**src/rtl/serial_add.sv**
```systemverilog
// Bit-serial ripple adder: one full-add stage plus a carry flop, LSB first, WIDTH cycles per operation.
// Define SERIAL_ADD_SUB_EN to add the sub port and a full-subtract stage with a borrow flop.
module serial_add #(
  parameter int WIDTH = 8
) (
  input  logic             clk,
  input  logic             rst_n,
  input  logic             start,
  input  logic [WIDTH-1:0] a,
  input  logic [WIDTH-1:0] b,
  input  logic             cin,
`ifdef SERIAL_ADD_SUB_EN
  input  logic             sub,
`endif
  output logic             busy,
  output logic             done,
  output logic [WIDTH-1:0] sum,
  output logic             cout
);

  localparam int CNT_W = (WIDTH > 2) ? $clog2(WIDTH) : 1;
  localparam logic [CNT_W-1:0] LAST_BIT = CNT_W'(WIDTH - 1);

  typedef enum logic [1:0] {
    IDLE = 2'd0,
    RUN  = 2'd1,
    DONE = 2'd2
  } state_e;

  state_e           state_q, state_d;
  logic [WIDTH-1:0] a_sh_q, a_sh_d;
  logic [WIDTH-1:0] b_sh_q, b_sh_d;
  logic [WIDTH-1:0] res_q, res_d;
  logic [WIDTH-1:0] sum_q, sum_d;
  logic [CNT_W-1:0] cnt_q, cnt_d;
  logic             carry_q, carry_d;
  logic             cout_q, cout_d;
  logic             accept;
  logic             bit_a, bit_b;
  logic             s_bit;
  logic             c_add;
  logic             c_next;
`ifdef SERIAL_ADD_SUB_EN
  logic             sub_q, sub_d;
  logic             c_sub;
`endif

  // Single-bit stage: the sum/difference bit is the same XOR for both modes.
  always_comb begin
    bit_a = a_sh_q[0];
    bit_b = b_sh_q[0];
    s_bit = bit_a ^ bit_b ^ carry_q;
    c_add = (bit_a & bit_b) | (bit_a & carry_q) | (bit_b & carry_q);
`ifdef SERIAL_ADD_SUB_EN
    c_sub  = (~bit_a & carry_q) | (~bit_a & bit_b) | (bit_b & carry_q);
    c_next = sub_q ? c_sub : c_add;
`else
    c_next = c_add;
`endif
  end

  always_comb begin
    // NOTE: every signal gets its hold value first so no path through the case leaves one unassigned (no latches).
    state_d = state_q;
    a_sh_d  = a_sh_q;
    b_sh_d  = b_sh_q;
    res_d   = res_q;
    sum_d   = sum_q;
    cnt_d   = cnt_q;
    carry_d = carry_q;
    cout_d  = cout_q;
    accept  = 1'b0;
`ifdef SERIAL_ADD_SUB_EN
    sub_d   = sub_q;
`endif

    unique case (state_q)
      IDLE: begin
        if (start) begin
          accept  = 1'b1;
          state_d = RUN;
        end
      end
      RUN: begin
        a_sh_d  = {1'b0, a_sh_q[WIDTH-1:1]};
        b_sh_d  = {1'b0, b_sh_q[WIDTH-1:1]};
        res_d   = {s_bit, res_q[WIDTH-1:1]};
        carry_d = c_next;
        cnt_d   = cnt_q + CNT_W'(1);
        if (cnt_q == LAST_BIT) begin
          sum_d   = res_d;
          cout_d  = c_next;
          cnt_d   = '0;
          state_d = DONE;
        end
      end
      DONE: begin
        // Back-to-back: a start seen during the done pulse is accepted immediately.
        if (start) begin
          accept  = 1'b1;
          state_d = RUN;
        end else begin
          state_d = IDLE;
        end
      end
      default: state_d = IDLE;
    endcase

    if (accept) begin
      a_sh_d  = a;
      b_sh_d  = b;
      carry_d = cin;
      res_d   = '0;
      cnt_d   = '0;
`ifdef SERIAL_ADD_SUB_EN
      sub_d   = sub;
`endif
    end
  end

  always_ff @(posedge clk or negedge rst_n) begin
    if (!rst_n) begin
      state_q <= IDLE;
      a_sh_q  <= '0;
      b_sh_q  <= '0;
      res_q   <= '0;
      sum_q   <= '0;
      cnt_q   <= '0;
      carry_q <= 1'b0;
      cout_q  <= 1'b0;
`ifdef SERIAL_ADD_SUB_EN
      sub_q   <= 1'b0;
`endif
    end else begin
      // NOTE: non-blocking assignments so every flop samples the pre-edge values computed above.
      state_q <= state_d;
      a_sh_q  <= a_sh_d;
      b_sh_q  <= b_sh_d;
      res_q   <= res_d;
      sum_q   <= sum_d;
      cnt_q   <= cnt_d;
      carry_q <= carry_d;
      cout_q  <= cout_d;
`ifdef SERIAL_ADD_SUB_EN
      sub_q   <= sub_d;
`endif
    end
  end

  assign busy = (state_q == RUN);
  assign done = (state_q == DONE);
  assign sum  = sum_q;
  assign cout = cout_q;

endmodule

```
**config.mk**
```make
export PLATFORM = asap7
export DESIGN_NAME = serial_add
export DESIGN_NICKNAME = d
export VERILOG_FILES = /design/src/rtl/serial_add.sv
export SDC_FILE = /design/constraint.sdc
export NUM_CORES = 1
export LEC_CHECK = 0
export BUFFER_PORTS_ARGS = -buffer_cell BUFx2_ASAP7_75t_R
export CAP_MARGIN = 20
export CORE_UTILIZATION = 51
export CORNER = BC
export DETAILED_ROUTE_END_ITERATION = 10
export PLACE_DENSITY = 0.77
export SLEW_MARGIN = 20
export SYNTH_ARGS = -nofsm -noshare
export SYNTH_HDL_FRONTEND = slang
export SYNTH_SLANG_ARGS = --single-unit
```
**constraint.sdc**
```tcl
# times in ps, capacitances in fF
create_clock -name clk -period 353 [get_ports clk]
set_input_delay 70.6 -clock clk [delete_from_list [all_inputs] [get_ports clk]]
set_output_delay 70.6 -clock clk [all_outputs]
set_load 0.5 [all_outputs]
```
==> flow_metrics.py, run 1 <==
metrics = {
    "status": {
        "status": "finished clean",
    },
    "die": {
        "rows": 27,
        "dieArea_um2": 88.9,
        "floorplan.die.width_um": 9.43,
        "die-height_um": 9.43,
        "start_util_pct": 52.2,
        "design.core.area_um2": 53.9,
        "floorplan.io_pins": 31,
    },
    "timing": {
        "timing.slew.headroom_pct": 60.2,
        "slew_viol_final": 0,
        "actual_slew_at_the_worst_max_slew_pin_ps": 127,
        "finalSetupViolations": 0,
        "finalHoldViolCount": 0,
        "timing.final.crit_share_pct": 82.0,
        "setup_tns_ps": 0,
        "clock.fmax_mhz": 3450,
        "grt_setup_unrepaired": "false",
        "clock-skew-final_ps": 3.77,
        "layout_min_cycle_time_ps": 289,
    },
    "worst_setup_path": {
        "critical_path_buf_inv_count": 2,
        "crit_fanout": 21,
        "max_stage_delay_ps": 92,
        "critPathCaptureType": "output pin",
        "cp.arrival_ps": 219,
        "worstSetupPathType": "reg -> out",
        "timing.critical_path.max_delay_family": "flip-flops",
        "critPathSlowestCell": "DFFASRHQNx1_ASAP7_75t_R",
        "timing.critical_path.cells": "NAND2x2 > INVx4 > BUFx2",
        "worst_ep_required_time_ps": 282,
        "worstSetupStartpointType": "flop",
    },
    "global_route": {
        "grt_overflow": 0,
        "total_routing_usage_gr_pct": 6.53,
        "grt_pass1_wl_um": 746,
        "maximum_number_of_pins_on_one_net_before_global_route_repair": 39,
        "number_of_global_route_vias_before_repair": 1701,
    },
    "synth": {
        "netlist.top_cell.by_area": "DFFASRHQNx1_ASAP7_75t_R",
        "syn-instance-count": 173,
        "synth-seq-area-share_pct": 51.2,
        "ys.warnings.count": 1,
        "yosysTopAreaCellShare_pct": 51.2,
        "synth-seq-cells": 38,
        "top_flip_flop_cell_by_instance_count_after_synthesis": "DFFASRHQNx1_ASAP7_75t_R",
        "synth_async_sr_flop_share_pct": 100,
        "synthTopCellsByArea": "DFFASRHQNx1_ASAP7_75t_R (51%), AO31x2_ASAP7_75t_R (5.8%), AND3x1_ASAP7_75t_R (5.0%)",
        "post_synthesis_instance_area_um2": 28.2,
        "yosysUniqueCellTypes": 26,
        "synthesis.area_per_instance_um2": 0.163,
        "synth_most_common_cell": "DFFASRHQNx1_ASAP7_75t_R",
        "post_synth_most_frequent_cells": "DFFASRHQNx1_ASAP7_75t_R (38), INVx1_ASAP7_75t_R (32), AND3x1_ASAP7_75t_R (16)",
    },
    "cells_and_area": {
        "insertedDiodeCount": 0,
        "finalNetCount": 255,
        "final_cell_count_no_fill": 289,
        "finished_layout_cell_area_um2": 33.1,
        "final_layout_size_suffix_gt1_share_pct": 27.2,
        "syn2layout_area_growth_pct": 17.5,
    },
    "clock_tree": {
        "clkLatencyLatePin_ps": 39,
        "clockBufferDepth": 2,
        "cts_buffers": 5,
        "clock_tree.htree_level_count": 2,
        "cts_repair_resize_count": 0,
        "numClockSinks": 38,
        "postCtsHoldBufs": 0,
        "cts_tree": "done",
        "path_clk_slew_ps": 27,
        "post-cts-setup-buffers": 0,
        "cts.root.buffer_cell": "BUFx2_ASAP7_75t_R",
    },
    "drt": {
        "via_count": 1835,
        "finalWirelength_um": 445,
        "drtIter0Drc": 55,
        "dr.pass1.iters": 3,
        "post_drt_wl_per_cell_um": 1.54,
        "drt-vias-per-instance": 6.35,
        "remaining_drc_errors": 0,
        "drtAntennaViolNets": 0,
    },
    "placement": {
        "placed_cells_incl_taps": 281,
        "port-buffer-count": 30,
        "post_detail_place_hpwl_um": 321,
        "gp_congestion": 0.549,
        "dpl-instance-area_um2": 32.2,
    },
    "job": {
        "max_cap_violations": 0,
    },
    "pwr": {
        "power.total_uw": 827,
        "vdd_drop_max_mv": 5.40,
        "power_density_nw_per_um2": 25000,
        "power_leakage_uw": 0.0128,
    },
    "min_path": {
        "worst_hold_path_type": "reg -> reg",
    },
}
power by group:
group          internal, uW  switching [uW]  leakage (uW)
registers               272            59.9       0.00436
logic                   186             201       0.00780
clock network          52.9            55.5      0.000663
total                   511             316        0.0128
state kept, by name, summed over array words and instances (netlist names):
name and count:
sum 8, a_sh_q 8, cout 1, cnt_q 3
carry_q 1, state_q 2, res_q 7, b_sh_q 8
final timing paths:
kind                       cells after the start       start        end  slack [ps]
max                                            3  state_q[1]       busy          64
min                                            1        cout       cout          40
max reg2reg                                    3  state_q[1]     sum[0]         125
min reg2reg                                    1        cout       cout          40
max in group asynchronous                      1       rst_n  a_sh_q[7]         275
min in group asynchronous                      1       rst_n  b_sh_q[2]          45
layer usage:
layer  track usage, %  up-vias  wire [um]
M5               2.73        0         22
M6                  0        0          0
M2               14.3     1018        164
M7                  0        -          0
M4               2.28       29         39
M3               12.7      107        218
M1                  -      681          -
cells in the final DEF, fill, tap and decap left out, types with 2 or more instances in the layout:
cell type                 n
AO32x1_ASAP7_75t_R        2
TIEHIx1_ASAP7_75t_R      38
BUFx2_ASAP7_75t_R        35
AOI21x1_ASAP7_75t_R       9
AND3x1_ASAP7_75t_R       16
NAND2x2_ASAP7_75t_R       2
AND2x2_ASAP7_75t_R        2
OR3x1_ASAP7_75t_R         7
AO21x1_ASAP7_75t_R        8
OAI22x1_ASAP7_75t_R       7
AND4x1_ASAP7_75t_R        9
INVx1_ASAP7_75t_R        32
INVx4_ASAP7_75t_R         3
AO221x1_ASAP7_75t_R       2
OA31x2_ASAP7_75t_R        2
AO221x2_ASAP7_75t_R       8
AO31x2_ASAP7_75t_R        7
DFFASRHQNx1_ASAP7_75t_R  38
metrics by stage:
stage	hold WS (ps)	utilization [%]	setup WS, ps
2_1_floorplan	37.3	-	174
5_1_grt	41.1	61.3	56.0
6_report	39.6	61.3	63.5
3_5_place_dp	39.6	59.7	113
3_3_place_gp	39.0	59.7	115
4_1_cts	39.9	61.3	64.7
cell type report:
cell class                 count  area, um^2
timing repair buffer          31        2.27
sequential                    38        14.4
tap                           54        1.57
fill                         287        20.9
clock buffer                   7       0.773
clock inverter                 1      0.0875
inverter                      34        1.57
multi-input combinational     86        10.7
tie                           38        1.66
logic make-up after synthesis:
logic type,after synthesis,share of synthesized area (%)
AOI/OAI and AO/OA,47,24.4
adders and majority gates,1,0.725
buffers and inverters,48,10.6
DFF,38,51.2
other,1,0.155
and+or+nand+nor,38,12.9
No activity file was read; power rests on OpenSTA's default activity.
==> inputs of run 2 (changes only) <==
--- a/config.mk
+++ b/config.mk
@@ -10,7 +10,7 @@
 export CORE_UTILIZATION = 51
 export CORNER = BC
 export DETAILED_ROUTE_END_ITERATION = 10
-export PLACE_DENSITY = 0.77
+export PLACE_DENSITY = 0.79
 export SLEW_MARGIN = 20
 export SYNTH_ARGS = -nofsm -noshare
 export SYNTH_HDL_FRONTEND = slang
==> constraint.sdc (replaced) <==
# times in ps, capacitances in fF
create_clock -name clk -period 250 [get_ports clk]
set_input_delay 50 -clock clk [delete_from_list [all_inputs] [get_ports clk]]
set_output_delay 50 -clock clk [all_outputs]
set_load 0.5 [all_outputs]
==> flow_metrics.py, run 2 (synthesis results as in run 1) <==
metrics = {
    "drt": {
        "drtAntennaViolNets": 0,
        "dr.pass1.iters": 4,
        "drtIter0Drc": 40,
        "drt-vias-per-instance": 6.15,
        "finalWirelength_um": 440,
        "remaining_drc_errors": 0,
        "post_drt_wl_per_cell_um": 1.52,
        "via_count": 1783,
    },
    "die": {
        "rows": 27,
        "design.core.area_um2": 53.9,
        "start_util_pct": 52.2,
        "dieArea_um2": 88.9,
        "die-height_um": 9.43,
        "floorplan.die.width_um": 9.43,
        "floorplan.io_pins": 31,
    },
    "placement": {
        "post_detail_place_hpwl_um": 328,
        "gp_congestion": 0.541,
        "port-buffer-count": 30,
        "dpl-instance-area_um2": 32.3,
    },
    "timing": {
        "finalSetupViolations": 0,
        "slew_viol_final": 0,
        "grt_setup_unrepaired": "false",
        "clock-skew-final_ps": 3.46,
        "layout_min_cycle_time_ps": 242,
        "setup_tns_ps": 0,
        "timing.final.crit_share_pct": 96.8,
        "actual_slew_at_the_worst_max_slew_pin_ps": 127,
        "finalHoldViolCount": 0,
        "timing.slew.headroom_pct": 60.4,
        "clock.fmax_mhz": 4130,
        "worst_hold_slack_ps": 22.6,
    },
    "clock_tree": {
        "cts.root.buffer_cell": "BUFx2_ASAP7_75t_R",
        "cts_buffers": 5,
        "cts_tree": "done",
        "post-cts-setup-buffers": 0,
        "cts_repair_resize_count": 0,
        "numClockSinks": 38,
        "clock_tree.htree_level_count": 2,
        "path_clk_slew_ps": 27,
        "clkLatencyLatePin_ps": 39,
        "clockBufferDepth": 2,
        "postCtsHoldBufs": 0,
    },
    "cells_and_area": {
        "finished_layout_cell_area_um2": 33.0,
        "insertedDiodeCount": 0,
        "multiInputGateArea_um2": 10.7,
        "top_library_cells_by_usage_in_the_layout_fill_and_taps_aside": "DFFASRHQNx1_ASAP7_75t_R (38), TIEHIx1_ASAP7_75t_R (38), BUFx2_ASAP7_75t_R (35), INVx1_ASAP7_75t_R (32), AND3x1_ASAP7_75t_R (16)",
        "final_layout_size_suffix_gt1_share_pct": 27.5,
        "fin_util_pct": 61.2,
        "finalNetCount": 256,
        "syn2layout_area_growth_pct": 17.1,
        "layout.area.seq_um2": 14.4,
        "fillerInstances": 301,
    },
    "worst_setup_path": {
        "worstSetupStartpointType": "flop",
        "cp.arrival_ps": 192,
        "worst_ep_required_time_ps": 200,
        "critPathLaunch": "state_q[1]",
        "crit_fanout": 13,
        "critPathCaptureType": "output pin",
        "worstSetupPathType": "reg -> out",
        "worst_r2r_startpoint": "state_q[0]",
    },
    "global_route": {
        "grt_overflow": 0,
        "maximum_number_of_pins_on_one_net_before_global_route_repair": 39,
        "grt_pass1_wl_um": 742,
        "total_routing_usage_gr_pct": 6.58,
        "number_of_global_route_vias_before_repair": 1719,
    },
    "pwr": {
        "power_leakage_uw": 0.0128,
        "power_density_nw_per_um2": 34600,
        "vdd_drop_max_mv": 7.20,
    },
    "min_path": {
        "worst_hold_path_type": "in -> async",
    },
    "job": {
        "max_cap_violations": 0,
    },
    "status": {
        "status": "finished clean",
    },
}
run 2: cell types whose count changed in the layout (fill, tap and decap cells not counted), sizes merged:
cell,before,now
INV,35,36
run 2: metrics by stage:
stage                     setup WS, ps  total power, uW  instances
after floorplan                   91.2              982        210
after global placement            56.1             1020        282
after detailed placement          55.2             1030        282
after CTS                         8.71             1150        290
after global routing             0.247             1180        290
final                             8.08             1140        290
run 2: area by class of cell:
| type | count | share of cell area (%) |
|---|---|---|
| repair buffers | 32 | 7.16 |
| clock inverters | 2 | 0.442 |
| tie cells | 38 | 5.04 |
| multi-input cells | 86 | 32.5 |
| inverters | 34 | 4.77 |
| flip-flops and latches | 38 | 43.7 |
| clock buffers | 6 | 1.64 |
| well taps | 54 | 4.77 |
run 2: per-layer routing:
metal / wire length, um / up-vias / part of all wire, % / GRT usage [%]
M1: - / 683 / - / -
M2: 155 / 974 / 35 / 13.8
M3: 217 / 100 / 49 / 13.2
M4: 42 / 26 / 9.5 / 2.47
M5: 25 / 0 / 5.7 / 2.78
M6: 0 / 0 / 0 / 0
M7: 0 / - / 0 / 0
run 2: worst max-delay path, cell delays in order, from the launching register on:
cell and delay, ps:
DFFASRHQNx1_ASAP7_75t_R 75, NAND2x2_ASAP7_75t_R 41, INVx4_ASAP7_75t_R 16, BUFx2_ASAP7_75t_R 18
run 2: path summary, 6_finish.rpt:
| check | to | slack [ps] | cells after the start |
|---|---|---|---|
| worst max-delay path | busy | 8 | 3 |
| worst max register to register | carry_q | 45 | 4 |
| worst min register to register | res_q[1] | 38 | 1 |
| worst min-delay path | b_sh_q[4] | 23 | 1 |
| min in group clk | b_sh_q[7] | 25 | 2 |
| max in group asynchronous | b_sh_q[5] | 194 | 1 |
run 2: where the power goes:
group	switching, uW	leakage, uW	internal [uW]	total [uW]
combinational	284	0.00794	263	547
sequential	85.4	0.00436	384	469
clock	76.5	0.000468	49.4	126
total	446	0.0128	697	1140
==> inputs of run 3 (changes only) <==
--- a/config.mk
+++ b/config.mk
@@ -7,6 +7,7 @@
 export LEC_CHECK = 0
 export BUFFER_PORTS_ARGS = -buffer_cell BUFx2_ASAP7_75t_R
 export CAP_MARGIN = 20
+export CORE_MARGIN = 1.2
 export CORE_UTILIZATION = 51
 export CORNER = BC
 export DETAILED_ROUTE_END_ITERATION = 10
==> flow_metrics.py, run 3 (synthesis results as in run 1) <==
metrics = {
    "min_path": {
        "worst_hold_path_type": "in -> reg",
    },
    "timing": {
        "actual_slew_at_the_worst_max_slew_pin_ps": 121,
        "timing.slew.headroom_pct": 62.2,
        "clock.fmax_mhz": 4160,
        "finalSetupViolations": 0,
        "setup_tns_ps": 0,
        "timing.final.ws_setup_ps": 9.34,
        "timing.final.crit_share_pct": 96.3,
        "clock-skew-final_ps": 4.01,
        "finalHoldViolCount": 0,
        "layout_min_cycle_time_ps": 241,
        "slew_viol_final": 0,
        "grt_setup_unrepaired": "false",
    },
    "die": {
        "dieArea_um2": 96.6,
        "floorplan.io_pins": 31,
        "floorplan.die.width_um": 9.83,
        "rows": 26,
        "start_util_pct": 54.6,
        "design.core.area_um2": 51.6,
        "die-height_um": 9.83,
    },
    "placement": {
        "preCtsSetupSlack_ps": 49.0,
        "port-buffer-count": 30,
        "gp_congestion": 0.551,
        "post_detail_place_hpwl_um": 342,
    },
    "drt": {
        "via_count": 1886,
        "route.m3.wl_um": 215,
        "post_drt_wl_per_cell_um": 1.59,
        "drt-vias-per-instance": 6.48,
        "drtIter0Drc": 62,
        "wl_m2_um": 169,
        "dr.pass1.iters": 3,
        "drtAntennaViolNets": 0,
        "remaining_drc_errors": 0,
        "m4_length_um": 43,
        "finalWirelength_um": 462,
    },
    "clock_tree": {
        "numClockSinks": 38,
        "clock_tree.htree_level_count": 2,
        "clockBufferDepth": 2,
        "post-cts-setup-buffers": 0,
        "cts_tree": "done",
        "path_clk_slew_ps": 26,
        "cts.root.buffer_cell": "BUFx2_ASAP7_75t_R",
        "clkLatencyLatePin_ps": 39,
        "cts_buffers": 5,
        "postCtsHoldBufs": 0,
        "cts_repair_resize_count": 0,
    },
    "cells_and_area": {
        "multiInputGateArea_um2": 10.7,
        "fillerInstances": 288,
        "finalNetCount": 259,
        "top_library_cells_by_usage_in_the_layout_fill_and_taps_aside": "DFFASRHQNx1_ASAP7_75t_R (38), TIEHIx1_ASAP7_75t_R (38), BUFx2_ASAP7_75t_R (35), INVx1_ASAP7_75t_R (32), AND3x1_ASAP7_75t_R (16)",
        "syn2layout_area_growth_pct": 17.9,
        "insertedDiodeCount": 0,
        "layout.area.seq_um2": 14.4,
        "final_layout_size_suffix_gt1_share_pct": 28.5,
    },
    "worst_setup_path": {
        "critPathCaptureType": "output pin",
        "worstSetupStartpointType": "flop",
        "max_stage_delay_ps": 74,
        "worst_ep_required_time_ps": 200,
        "critPathSlowestCell": "DFFASRHQNx1_ASAP7_75t_R",
        "crit_fanout": 12,
        "cp.arrival_ps": 191,
        "worstSetupPathType": "reg -> out",
        "timing.critical_path.cells": "NAND2x2 > INVx4 > BUFx2",
    },
    "global_route": {
        "grt_overflow": 0,
        "grt_pass1_wl_um": 768,
        "maximum_number_of_pins_on_one_net_before_global_route_repair": 39,
        "total_routing_usage_gr_pct": 6.06,
        "number_of_global_route_vias_before_repair": 1730,
    },
    "pwr": {
        "power_leakage_uw": 0.0130,
        "power_density_nw_per_um2": 34900,
        "vdd_drop_max_mv": 7.19,
    },
    "status": {
        "status": "finished clean",
    },
    "job": {
        "max_cap_violations": 0,
    },
}
## run 3: cell count changes in the layout (fill, tap and decap cells not counted), sizes merged
cell / delta
BUF: +3
## run 3: layout make-up
cell class,count,share of cell area (%)
repair buffers,35,7.91
flip-flops and latches,38,43.4
multi-input cells,86,32.3
clock buffers,6,1.63
clock inverters,2,0.439
well taps,52,4.57
tie cells,38,5.01
inverters,34,4.75
## run 3: path summary, 6_finish.rpt
check                           slack, ps       start  cells after the start          to
worst max-delay path                    9  state_q[1]                      3        busy
worst min-delay path                   24        a[7]                      2   a_sh_q[7]
worst max register to register         53  state_q[1]                      3      sum[4]
worst min register to register         39    res_q[1]                      1    res_q[1]
max in group asynchronous             194       rst_n                      1  state_q[1]
min in group asynchronous              28       rst_n                      1   b_sh_q[4]
## run 3: layer usage
layer  track usage (%)  up-vias  part of all wire [%]
M6                   0        0                     0
M5                3.30        0                   7.6
M1                   -      689                     -
M4                1.78       29                   9.3
M7                   0        -                     0
M2                13.8     1055                    37
M3                11.1      113                    47
## run 3: per-stage QoR
stage | cell area [um^2] | util (%) | hold WS, ps | cells | total power [uW]
2_1_floorplan | 29.8 | - | 33.1 | 210 | 982
3_3_place_gp | 32.3 | 62.7 | 39.1 | 281 | 1020
3_5_place_dp | 32.3 | 62.7 | 38.9 | 281 | 1030
4_1_cts | 33.0 | 64.0 | 24.3 | 289 | 1150
5_1_grt | 33.2 | 64.4 | 21.8 | 291 | 1200
6_report | 33.2 | 64.4 | 24.1 | 291 | 1160
## run 3: worst max-delay path: cells and delay by family (launching register included)
| family | cells | cell delay (ps) |
|---|---|---|
| flops | 1 | 74 |
| buf+inv | 2 | 34 |
| simple gates | 1 | 41 |
## run 3: report_power, final
part           leakage [uW]  switching (uW)  total, uW  internal, uW
Clock              0.000468            77.3        127          49.5
Combinational       0.00814             288        563           274
Sequential          0.00436            84.6        468           384
Total                0.0130             450       1160           707
